[src/rtl/vend_fsm.sv]
// Coin-accumulating vending controller: nickel/dime buttons build credit
// toward a fixed 25-cent price; dispenses on reaching it and returns a
// nickel when the final dime overshoots to 30 cents.
module vend_fsm (
    input  logic clk,
    input  logic rst,
    input  logic nb,
    input  logic db,
    output logic s,
    output logic r
);

    // Credit in cents; encoding is the natural 0..6 order.
    typedef enum logic [2:0] {
        S0  = 3'd0,
        S5  = 3'd1,
        S10 = 3'd2,
        S15 = 3'd3,
        S20 = 3'd4,
        S25 = 3'd5,
        S30 = 3'd6
    } state_t;

    state_t r_state;
    state_t w_next;
    logic   r_nb_q;
    logic   r_db_q;
    logic   w_nick;
    logic   w_dime;

    // Rising-edge detect so a held button is credited only once.
    assign w_nick = nb & ~r_nb_q;
    assign w_dime = db & ~r_db_q;

    // State and previous button levels; reset discards any credit.
    always_ff @(posedge clk) begin
        if (!rst) begin
            r_state <= S0;
            r_nb_q  <= 1'b0;
            r_db_q  <= 1'b0;
        end else begin
            r_state <= w_next;
            r_nb_q  <= nb;
            r_db_q  <= db;
        end
    end

    // Next-state and Moore output decode; a dime wins over a simultaneous nickel.
    always_comb begin
        w_next = S0;
        s      = 1'b0;
        r      = 1'b0;
        case (r_state)
            S0: begin
                if (w_dime)      w_next = S10;
                else if (w_nick) w_next = S5;
                else             w_next = S0;
            end
            S5: begin
                if (w_dime)      w_next = S15;
                else if (w_nick) w_next = S10;
                else             w_next = S5;
            end
            S10: begin
                if (w_dime)      w_next = S20;
                else if (w_nick) w_next = S15;
                else             w_next = S10;
            end
            S15: begin
                if (w_dime)      w_next = S25;
                else if (w_nick) w_next = S20;
                else             w_next = S15;
            end
            S20: begin
                if (w_dime)      w_next = S30;
                else if (w_nick) w_next = S25;
                else             w_next = S20;
            end
            // Sale cycle: coins arriving now are swallowed, not credited.
            S25: begin
                w_next = S0;
                s      = 1'b1;
            end
            S30: begin
                w_next = S0;
                s      = 1'b1;
                r      = 1'b1;
            end
            // Unused encoding recovers to empty credit with outputs idle.
            default: begin
                w_next = S0;
            end
        endcase
    end

endmodule

[config.mk]
export PLATFORM = ihp-sg13g2
export DESIGN_NAME = vend_fsm
export DESIGN_NICKNAME = d
export VERILOG_FILES = /design/src/rtl/vend_fsm.sv
export SDC_FILE = /design/constraint.sdc
export NUM_CORES = 1
export LEC_CHECK = 0
export BUFFER_PORTS_ARGS = -buffer_cell sg13g2_buf_2
export CORE_AREA = 20 20 83 86
export DETAILED_ROUTE_END_ITERATION = 12
export DIE_AREA = 0 0 103 106
export SLEW_MARGIN = 10
export SYNTH_ARGS = -nofsm -noshare
export SYNTH_HDL_FRONTEND = slang
export SYNTH_SLANG_ARGS = --single-unit
export TNS_END_PERCENT = 30
[constraint.sdc]
create_clock -name clk -period 1.9 [get_ports clk]
set_input_delay 0.285 -clock clk [delete_from_list [all_inputs] [get_ports clk]]
set_output_delay 0.285 -clock clk [all_outputs]
set_load 0.01 [all_outputs]
Yosys cells after proc, flatten, opt, wreduce, memory -nomap -nowiden
Cells that the tools add are included.
W data, S select, Z words.
{ "totals": {"reg_bits": 5, "in_bits": 4, "word_cells": 28, "output_inout_bits": 2} }
{ "op_classes": {"reduce_logical": 2, "n_bitwise": 4, "eq_ne": 6, "muxes": 13} }
{ "ops": {"columns": ["cell", "count"], "rows": [
  ["$pmux W3 S5", 1],
  ["$eq A3 B3 Y1 const B", 3],
  ["$mux W3", 3],
  ["$mux W2", 4],
  ["$eq A3 B2 Y1 const B", 2],
  ["$mux W1", 5],
  ["$eq A3 B1 Y1 const B", 1],
  ["$logic_not A3 Y1", 1],
  ["$and A1 B1 Y1", 2],
  ["$not A1 Y1", 2],
  ["$reduce_or A2 Y1", 1]
]} }

Logic depth before layout (Yosys ltp)
Gate-level depths: netlist (run 1).
{ "depth": {"ltp_word": 5, "depth_mapped": 4} }

Worst setup path after synthesis (run 1)
No wires, ideal clock.
{ "synth_timing": {"path_type": "input -> register", "from": "in db", "to": "reg r_state[0]", "cell_stages": 4, "t_arrival_ns": 0.627, "required_time_ns": 1.784, "slack_ns": 1.157, "setup_time_ns": 0.116, "n_path_buf": 0, "cell_sequence": "nand2b_2 > nand3b_1 > mux2_1 > and2_1"} }
{ "synth_between": {"elab_chain_len": 3} }
{ "synth_rtl": {"columns": ["item", "line_no", "source"], "rows": [
  ["start, declared", "8", "input logic db,"],
  ["$and A1 B1 Y1 (*)", "33", "assign w_dime = db & ~r_db_q;"],
  ["$mux W2, or another cell as far along", "75", "if (w_dime) w_next = S30;"],
  ["$pmux W3 S5 (*)", "53", "case (r_state)"],
  ["end signal, assigned", "42", "r_state <= w_next;"],
  ["end, declared", "24", "state_t r_state;"]
]} }
Every way passes the cells marked *; elsewhere a longest branch is shown, timed or not.
A chain may end at the register's enable or synchronous reset.

Worst setup path after layout (run 1)
{ "layout_timing": {"from": "reg r_state[2]", "to": "out r"} }
{ "layout_between": {"elab_chain_len": 2} }
{ "layout_rtl": {"columns": ["item", "line_no", "source"], "rows": [
  ["$eq A3 B3 Y1", "53", null],
  ["$mux W1", "53", null],
  ["end, declared", "10", "output logic r"]
]} }
Every way passes these cells.

==> summary.txt, run 1 <==
Outcome
  • Status: finished clean

GRT
  • Grt ovf: 0
  • GR Util Metal4: 0
  • Largest net degree at the start of global routing: 9
  • Metal2 Usage GRT: 0.0280
  • Total track usage: 0.0125
  • Vias in the first global route: 239
  • Busiest layer in global routing: Metal2
  • Initial antenna violation count: 0
  • Global-route wire length before repair: 1380 um
  • Metal3 usage: 0.0227

Route
  • Vias post-DR: 209
  • Metal4 WL: 0 um
  • Final ANT Viol Nets: 0
  • Metal3 WL: 394 um
  • TritonRoute pass-1 iters: 2
  • Drt drc: 0
  • Metal2 Wirelength: 417 um
  • DR WL/cell: 18.9 um
  • Final WL: 812 um
  • Via density: 4.86
  • DR iter-0 viols: 19

STA
  • Max Freq: 1.03 GHz
  • Setup WS post-layout: 0.933 ns
  • Tcrit/Tclk final: 0.509
  • Hold Fails Final Rpt: 0
  • Setup Viol. Count Final: 0
  • Final Skew: 0.000184 ns
  • Measured slew at the worst slew-check pin: 0.134 ns
  • RSZ-0062 raised after global routing: false
  • Min Clock Period, post-route: 0.967 ns
  • Final TNS setup: 0 ns
  • Max-fanout violation count: 0
  • Relative slew margins: 0.946
  • Max Slew Vio Count: 0

Yosys
  • Synthesized flop and latch total: 5
  • Synth top area cells: dfrbpq_1 50%, a21oi_1 7.4%, and2_1 7.4%
  • Mapped cell area: 490 um^2
  • Yosys warning total: 1
  • Cell taking the most area after synthesis: dfrbpq_1
  • Seq/Total Area, Yosys: 0.500
  • Distinct cells, synth: 14
  • Syn Area/Cell: 16.3 um^2
  • Post-synth top area share: 0.500
  • Syn Inst Count: 30

Clock network
  • H-tree lvl count: 1
  • Cts hold-fix bufs: 0
  • Worst-skew pair later-pin latency: 0.14 ns
  • Post-cts sizing count: 0
  • CTS tree: built
  • TritonCTS sink count: 5
  • Cts bufs inserted: 3
  • CTS root buf: buf_2
  • # Post-CTS Setup Buffers: 0
  • Clock Pin Slew Worst Setup and Hold Paths: 0.04 ns
  • Clk buf depth: 2

Die
  • # Taps: 0
  • Die area: 10900 um^2
  • Starting Density: 0.130
  • Chip width: 103 um
  • Site Rows: 16
  • Core area: 3770 um^2
  • Ports: 6
  • Chip height: 106 um

Setup path
  • Crit-path cells: nor2b_1 -> and2_1 -> buf_2
  • Worst r2r src: r_state[0]
  • Slowest-stage cell, CP: dfrbpq_1
  • CP peak stage delay: 0.22 ns
  • Worst Setup End Kind: primary output
  • CP startpoint kind: flop
  • Crit Path Category: flop to primary output
  • R2R setup slack: 1.13 ns
  • Critical Path AT: 0.68 ns
  • Crit path max fanout: 5
  • Worst r2r dst: r_state[2]
  • Critical Path RT: 1.62 ns
  • Worst reg2reg path depth: 4

Place
  • # port buffers: 5
  • Final HPWL DP: 631 um
  • DP Worst Slack: 1.04 ns
  • DP Area: 564 um^2
  • Routability-driven placement congestion ratio: 0.484

Final layout
  • Design Area, Final: 597 um^2
  • Commonest non-fill, non-tap cells in the layout: 8 x buf_2, 5 x dfrbpq_1, 5 x tiehi, 4 x and2_1, 4 x a21oi_1
  • Area grow syn2layout: 21.9%
  • Layout Nets: 48
  • Diode count: 0
  • Share of layout cells above drive strength 1: 0.209
  • Fin util: 0.158
  • Most common cell after layout, fill and taps aside: buf_2

Pwr
  • Total power per unit cell area: 410 nW/um^2
  • Pleak: 199 nW
  • Power Total: 0.000244 W
  • Worst vdd ir: 0.998 mV

Run
  • MaxCap Viol Count: 0

Min path
  • WHS Endpoint: r_db_q
  • Worst hold start: db
  • Worst min path class: input pin to flop
  • Hold path depth: 2
==> per-layer routing <==
metal   up-vias  share of wire
Metal1      122              -
Metal2       87           0.51
Metal3        0           0.49
Metal4        0              0
Metal5        -              0
==> cell usage after synthesis <==
master and number:
a21oi_1 4, nor3_1 1, mux2_1 1, nand2b_2 1, nand3b_1 2, nor2b_1 3, dfrbpq_1 5, and4_1 1
nor2_1 3, tiehi 1, inv_1 2, xnor2_1 1, nand2b_1 1, and2_1 4
==> flip-flops by register name, indices dropped and copies added, names as in the netlist <==
signal	flops
r_nb_q	1
r_state	3
r_db_q	1
==> stage by stage <==
step                      std cells  hold WS, ns
after floorplan                  34        0.348
after global placement           39        0.385
after detailed placement         39        0.382
after CTS                        43        0.302
after global routing             43        0.306
final                            43        0.304
==> power by group <==
part / internal (W) / switching, W
Sequential: 0.000152 / 0.00000591
Clock: 0.0000326 / 0.0000282
Combinational: 0.0000146 / 0.0000113
==> how the worst max path moves through the flow <==
stage	from	end	slack, ns	depth (start not counted)
floorplan	db	r_state[0]	1.16	4
global placement	db	r_state[0]	1.06	5
detailed placement	db	r_state[0]	1.04	5
CTS	r_state[2]	r	0.93	3
global route	r_state[2]	r	0.87	3
finish	r_state[2]	r	0.93	3
==> cell type report <==
type                       instances  area (um^2)
fill                             286         3180
sequential                         5          245
multi-input combinational         22          227
timing repair buffer               5         45.4
tie                                5         36.3
clock buffer                       3         27.2
inverter                           2         10.9
clock inverter                     1         5.44
==> cells by family after synthesis <==
family          synth area share
simple gates               0.322
flops                      0.500
compound gates            0.0741
buf+inv                   0.0222
xor+xnor                  0.0296
mux                       0.0370
other cells               0.0148
==> worst max-delay path, delay by kind of cell (launching register included) <==
| family | cells | cell delay, ns |
|---|---|---|
| buffers and inverters | 1 | 0.08 |
| and+or+nand+nor | 2 | 0.23 |
| DFF | 1 | 0.22 |
Note: power is estimated with default switching activity, not from simulation.
==> inputs of run 2 (changes only) <==
--- a/config.mk
+++ b/config.mk
@@ -5,6 +5,7 @@
 export SDC_FILE = /design/constraint.sdc
 export NUM_CORES = 1
 export LEC_CHECK = 0
+export ABC_AREA = 1
 export BUFFER_PORTS_ARGS = -buffer_cell sg13g2_buf_2
 export CORE_AREA = 20 20 83 86
 export DETAILED_ROUTE_END_ITERATION = 12
==> constraint.sdc (replaced) <==
create_clock -name clk -period 0.95 [get_ports clk]
set_input_delay 0.1425 -clock clk [delete_from_list [all_inputs] [get_ports clk]]
set_output_delay 0.1425 -clock clk [all_outputs]
set_load 0.01 [all_outputs]
==> summary.txt, run 2 <==
Place
  • # port buffers: 5 (unchanged)
  • Routability-driven placement congestion ratio: 0.492 (+1.6%)
  • Final HPWL DP: 724 um (+15%)
  • DP Worst Slack: 0.252 ns (-0.789 ns)

Clock network
  • Post-cts sizing count: 0 (unchanged)
  • CTS tree: built
  • # Post-CTS Setup Buffers: 0 (unchanged)
  • H-tree lvl count: 1 (unchanged)
  • Cts bufs inserted: 3 (unchanged)
  • Clock Pin Slew Worst Setup and Hold Paths: 0.04 ns (about the same)
  • Clk buf depth: 2 (unchanged)
  • CTS root buf: buf_2
  • Worst-skew pair later-pin latency: 0.14 ns (about the same)
  • Cts hold-fix bufs: 0 (unchanged)
  • TritonCTS sink count: 5 (unchanged)

Final layout
  • Most common cell after layout, fill and taps aside: buf_2
  • Layout Nets: 58 (+21%)
  • Commonest non-fill, non-tap cells in the layout: 8 x buf_2, 7 x inv_1, 7 x nand2_1, 5 x dfrbpq_1, 5 x tiehi
  • Diode count: 0 (unchanged)
  • Largest reg by FF count: r_state
  • Max FFs per register: 3 (unchanged)
  • Area grow syn2layout: 19.8%
  • Largest regs: r_state x3, r_db_q x1, r_nb_q x1
  • Share of layout cells above drive strength 1: 0.302 (+0.0926)
  • Fill cells: 289 (+1.0%)

Route
  • Final ANT Viol Nets: 0 (unchanged)
  • Metal4 WL: 0 um (unchanged)
  • Metal3 WL: 450 um (+14%)
  • TritonRoute pass-1 iters: 2 (unchanged)
  • Final WL: 875 um (+7.8%)
  • Via density: 4.49 (-7.6%)
  • Metal2 Wirelength: 425 um (+1.9%)
  • DR WL/cell: 16.5 um (-13%)
  • DR iter-0 viols: 11 (-8)
  • Drt drc: 0 (unchanged)
  • Vias post-DR: 238 (+14%)

Setup path
  • Crit path max fanout: 6 (+1)
  • Crit Path Category: flop to primary output
  • CP startpoint kind: flop
  • Critical Path AT: 0.71 ns (+0.03 ns)
  • Critical Path RT: 0.81 ns (-0.81 ns)
  • Worst Setup End Kind: primary output

GRT
  • Metal2 Usage GRT: 0.0267 (-0.00138)
  • Total track usage: 0.0139 (+0.00135)
  • Metal3 usage: 0.0283 (+0.00560)
  • Largest net degree at the start of global routing: 7 (-2)
  • Global-route wire length before repair: 1490 um (+8.4%)
  • Busiest layer in global routing: Metal3
  • Grt ovf: 0 (unchanged)
  • GR Util Metal4: 0 (unchanged)
  • Initial antenna violation count: 0 (unchanged)
  • Vias in the first global route: 280 (+17%)

Yosys
  • Distinct cells, synth: 16 (+2)
  • Most frequent cells after synthesis: 7 x nand2_1, 6 x inv_1, 5 x dfrbpq_1
  • Most frequent cell after synthesis: nand2_1
  • Mapped cell area: 541 um^2 (+10%)
  • Seq/Total Area, Yosys: 0.453 (-0.0470)
  • Cell taking the most area after synthesis: dfrbpq_1
  • Synthesized flop and latch total: 5 (unchanged)
  • Post-synth top area share: 0.453 (-0.0470)
  • Synth top area cells: dfrbpq_1 45%, nand2_1 9.4%, inv_1 6.0%
  • Primary FF master, synth: dfrbpq_1
  • Syn Area/Cell: 13.5 um^2 (-17%)
  • Syn Inst Count: 40 (+33%)
  • Yosys warning total: 1 (unchanged)

STA
  • Max Slew Vio Count: 0 (unchanged)
  • Hold Fails Final Rpt: 0 (unchanged)
  • Min Clock Period, post-route: 0.856 ns
  • Tcrit/Tclk final: 0.901
  • Final TNS setup: 0 ns (unchanged)
  • RSZ-0062 raised after global routing: false
  • Relative slew margins: 0.950 (+0.00340)
  • Measured slew at the worst slew-check pin: 0.126 ns (-0.00853 ns)
  • Final Skew: 0.00119 ns (+0.00100 ns)
  • Max Freq: 1.17 GHz
  • Setup Viol. Count Final: 0 (unchanged)
  • Setup WS post-layout: 0.0942 ns (-0.838 ns)
  • Max-fanout violation count: 0 (unchanged)

Pwr
  • Sequential fraction of design power: 0.628 (-0.017)
  • P_int: 0.000403 W (+100%)
  • Combinational share of power: 0.134 (+0.028)
  • Clock power frac: 0.238 (-0.011)
  • Total power per unit cell area: 787 nW/um^2 (+92%)
  • Worst vdd ir: 3.24 mV (+220%)
  • Switching Share: 0.209 (+0.0233)
  • Power Total: 0.000510 W (+110%)
  • Pleak: 194 nW (-2.1%)
  • P_sw: 0.000107 W (+130%)

Die
  • Site Rows: 16 (unchanged)
  • # Taps: 0 (unchanged)
  • Chip width: 103 um (unchanged)
  • Core area: 3770 um^2 (unchanged)
  • Starting Density: 0.143 (+0.0135)
  • Chip height: 106 um (unchanged)
  • Ports: 6 (unchanged)
  • Die area: 10900 um^2 (unchanged)

Outcome
  • Status: finished clean

Run
  • MaxCap Viol Count: 0 (unchanged)

Min path
  • Worst min path class: input pin to flop
run 2: area by class of cell:
| class | instances | area, um^2 | share of cell area |
|---|---|---|---|
| Clock inverter | 1 | 5.44 | 0.00840 |
| Sequential cell | 5 | 245 | 0.378 |
| Inverter | 9 | 61.7 | 0.0952 |
| Timing Repair Buffer | 5 | 45.4 | 0.0700 |
| Tie cell | 5 | 36.3 | 0.0560 |
| Clock buffer | 3 | 27.2 | 0.0420 |
| Multi-Input combinational cell | 25 | 227 | 0.350 |
run 2: worst max-delay path, stage by stage (launching register included):
cell and delay [ns]:
dfrbpq_1 0.25, nor2_2 0.06, nor2_1 0.06, inv_1 0.06, nor2_1 0.06, buf_2 0.09
run 2: power groups by stage:
stage | logic (W) | clock network (W) | registers (W)
after global placement | 0.0000665 | 0 | 0.000323
after CTS | 0.0000695 | 0.000127 | 0.000320
final | 0.0000682 | 0.000121 | 0.000320
after global routing | 0.0000779 | 0.000141 | 0.000322
after detailed placement | 0.0000687 | 0 | 0.000323
after floorplan | 0.0000507 | 0 | 0.000321
run 2: per-stage QoR:
| stage | hold WS [ns] | instances | utilization | instance area (um^2) |
|---|---|---|---|---|
| after floorplan | 0.222 | 44 | - | 570 |
| after global placement | 0.303 | 49 | 0.163 | 615 |
| after detailed placement | 0.307 | 49 | 0.163 | 615 |
| after CTS | 0.151 | 53 | 0.172 | 648 |
| after global routing | 0.156 | 53 | 0.172 | 648 |
| final | 0.156 | 53 | 0.172 | 648 |
run 2: logic make-up after synthesis:
family,after synthesis,synth area share
DFF,5,0.453
and+or+nand+nor,20,0.326
xor gates and xnor gates,1,0.0268
buffers and inverters,9,0.114
AOI/OAI and AO/OA,4,0.0671
other,1,0.0134
run 2: per-layer routing:
layer   share of wire  vias to the layer above
Metal1              -                      144
Metal2           0.49                       94
Metal3           0.51                        0
Metal4              0                        0
Metal5              0                        -
run 2: final timing paths:
| check | startpoint | endpoint | slack, ns | cells after the start |
|---|---|---|---|---|
| max | r_state[0] | s | 0.09 | 5 |
| min | db | r_db_q | 0.16 | 3 |
| max reg2reg | r_state[0] | r_state[0] | 0.26 | 5 |
| min reg2reg | r_state[2] | r_state[2] | 0.34 | 2 |
==> inputs of run 3 (changes only) <==
--- a/config.mk
+++ b/config.mk
@@ -10,6 +10,7 @@
 export CORE_AREA = 20 20 83 86
 export DETAILED_ROUTE_END_ITERATION = 12
 export DIE_AREA = 0 0 103 106
+export HOLD_SLACK_MARGIN = 0.15
 export SLEW_MARGIN = 10
 export SYNTH_ARGS = -nofsm -noshare
 export SYNTH_HDL_FRONTEND = slang
==> constraint.sdc (replaced) <==
create_clock -name clk -period 0.95 [get_ports clk]
set_input_delay 0.19 -clock clk [delete_from_list [all_inputs] [get_ports clk]]
set_output_delay 0.19 -clock clk [all_outputs]
set_load 0.01 [all_outputs]
==> summary.txt, run 3 (same netlist as run 2, synthesis figures left out) <==
Outcome
  • Status: finished clean

Min path
  • WHS Endpoint: r_nb_q
  • Worst hold start: nb
  • Worst min path class: input pin to flop
  • Hold path depth: 3 (unchanged)

Clock network
  • Clk buf depth: 2 (unchanged)
  • CTS tree: built
  • Cts bufs inserted: 3 (unchanged)
  • TritonCTS sink count: 5 (unchanged)
  • Clock Pin Slew Worst Setup and Hold Paths: 0.04 ns (about the same)
  • Worst-skew pair later-pin latency: 0.15 ns (about the same)
  • CTS root buf: buf_2
  • H-tree lvl count: 1 (unchanged)
  • # Post-CTS Setup Buffers: 0 (unchanged)

Route
  • Vias post-DR: 241 (+1.3%)
  • Via density: 4.55 (+1.3%)
  • Drt drc: 0 (unchanged)
  • DR WL/cell: 16.0 um (-2.9%)
  • DR iter-0 viols: 16 (+5)
  • Final ANT Viol Nets: 0 (unchanged)
  • TritonRoute pass-1 iters: 4 (+2)
  • Final WL: 850 um (-2.9%)

STA
  • Final TNS setup: 0 ns (unchanged)
  • Max Freq: 1.18 GHz (+1.3%)
  • Relative slew margins: 0.965 (+0.0148)
  • Measured slew at the worst slew-check pin: 0.0885 ns (-0.0371 ns)
  • Fin Hold WS: 0.198 ns (+0.0426 ns)
  • RSZ-0062 raised after global routing: false
  • Final Skew: 0.00587 ns (+0.00468 ns)
  • Min Clock Period, post-route: 0.845 ns (-0.0107 ns)
  • Max Slew Vio Count: 0 (unchanged)
  • Hold Fails Final Rpt: 0 (unchanged)
  • Tcrit/Tclk final: 0.890 (-0.0112)
  • Setup WS post-layout: 0.105 ns (+0.0107 ns)
  • Setup Viol. Count Final: 0 (unchanged)
  • Max-fanout violation count: 0 (unchanged)

Die
  • Chip height: 106 um (unchanged)
  • Ports: 6 (unchanged)
  • Chip width: 103 um (unchanged)
  • Site Rows: 16 (unchanged)
  • # Taps: 0 (unchanged)
  • Core area: 3770 um^2 (unchanged)
  • Die area: 10900 um^2 (unchanged)
  • Starting Density: 0.143 (unchanged)

Setup path
  • Crit-path cells: nor2_2 -> nor2_1 -> inv_1 -> nor2_1 -> buf_2
  • Critical path's most frequent cell: nor2_1
  • CP peak stage delay: 0.21 ns (-0.04 ns)
  • Critical Path RT: 0.76 ns (-0.05 ns)
  • Slowest-stage cell, CP: dfrbpq_1
  • Critical Path AT: 0.66 ns (-0.05 ns)
  • Worst Setup End Kind: primary output
  • CP startpoint kind: flop
  • Crit Path Category: flop to primary output
  • R2R setup slack: 0.28 ns (+0.02 ns)
  • Worst r2r dst: r_state[1]
  • Worst r2r src: r_db_q
  • Worst reg2reg path depth: 6 (+1)
  • Crit path max fanout: 4 (-2)

Pwr
  • Worst vdd ir: 2.05 mV (-37%)
  • Pleak: 196 nW (+0.65%)
  • P_sw: 0.000104 W (-2.5%)
  • Combinational share of power: 0.134 (about the same)
  • Sequential fraction of design power: 0.632 (+0.004)
  • Power Total: 0.000509 W (-0.26%)
  • Total power per unit cell area: 783 nW/um^2 (-0.54%)
  • Switching Share: 0.204 (-0.00459)
  • P_int: 0.000404 W (+0.32%)
  • Clock power frac: 0.234 (-0.004)

Final layout
  • Area grow syn2layout: 20.1%
  • Commonest non-fill, non-tap cells in the layout: 8 x buf_2, 7 x inv_1, 7 x nand2_1, 5 x tiehi, 4 x dfrbpq_1
  • FF+latch area: 247 um^2 (+0.74%)
  • Diode count: 0 (unchanged)
  • Fill cells: 282 (-2.4%)
  • Fin util: 0.172 (+0.000480)
  • Largest reg by FF count: r_state
  • Share of layout cells above drive strength 1: 0.321 (+0.0189)
  • Layout Nets: 58 (unchanged)
  • Largest regs: r_state x3, r_db_q x1, r_nb_q x1
  • Multi-input gate area: 227 um^2 (unchanged)
  • Most common cell after layout, fill and taps aside: buf_2
  • Max FFs per register: 3 (unchanged)

GRT
  • Initial antenna violation count: 0 (unchanged)
  • Largest net degree at the start of global routing: 7 (unchanged)
  • Grt ovf: 0 (unchanged)
  • Vias in the first global route: 255 (-8.9%)
  • Total track usage: 0.0140 (+0.0000963)
  • Global-route wire length before repair: 1510 um (+1.5%)

Place
  • Final HPWL DP: 707 um (-2.3%)
  • DP Worst Slack: 0.228 ns (-0.0238 ns)
  • Routability-driven placement congestion ratio: 0.492 (about the same)
  • # port buffers: 5 (unchanged)

Run
  • MaxCap Viol Count: 0 (unchanged)
run 3: cell types whose count changed in the layout (fill, tap and decap cells not counted):
cell,delta
dfrbpq_2,+1
dfrbpq_1,-1
run 3: final cells by class:
cell class / instances / area share
Clock buffer: 3 / 0.0419
Clock inverter: 1 / 0.00838
Inverter: 9 / 0.0950
Multi-Input combinational cell: 25 / 0.349
Sequential cell: 5 / 0.380
Tie cell: 5 / 0.0559
Timing Repair Buffer: 5 / 0.0698
run 3: worst max path at each step:
stage          slack, ns       start  endpoint  cells after the start
2_1_floorplan       0.32  r_state[0]         s                      4
5_1_grt            0.009  r_state[1]         s                      5
3_5_place_dp        0.23  r_state[0]         s                      5
6_report            0.10  r_state[1]         s                      5
3_3_place_gp        0.23  r_state[0]         s                      5
4_1_cts             0.07  r_state[0]         s                      5
run 3: timing repair:
item,in CTS,in global routing
hold buffers,0,0
endpoints found under the setup margin,0,1
gates resized for setup,0,1
run 3: critical path: cells and delay by family (launching register included):
kind / cells / cell delay [ns]
flip-flops: 1 / 0.21
buffers and inverters: 2 / 0.14
AND/OR/NAND/NOR: 3 / 0.16
run 3: metal layers:
metal | vias to the layer above | track usage | routed length, um
Metal4 | 0 | 0 | 3
Metal3 | 2 | 0.0230 | 411
Metal2 | 95 | 0.0345 | 435
Metal1 | 144 | - | -
Metal5 | - | 0 | 0
run 3: per-stage QoR:
stage / std cells / cell area, um^2
after global routing: 53 / 650
after floorplan: 44 / 570
final: 53 / 650
after global placement: 49 / 615
after CTS: 53 / 648
after detailed placement: 49 / 615
run 3: power groups by stage:
stage / sequential (W) / clock, W / combinational, W
CTS: 0.000320 / 0.000123 / 0.0000685
detailed placement: 0.000323 / 0 / 0.0000680
global placement: 0.000322 / 0 / 0.0000678
global route: 0.000323 / 0.000130 / 0.0000796
finish: 0.000321 / 0.000119 / 0.0000682
floorplan: 0.000321 / 0 / 0.0000507
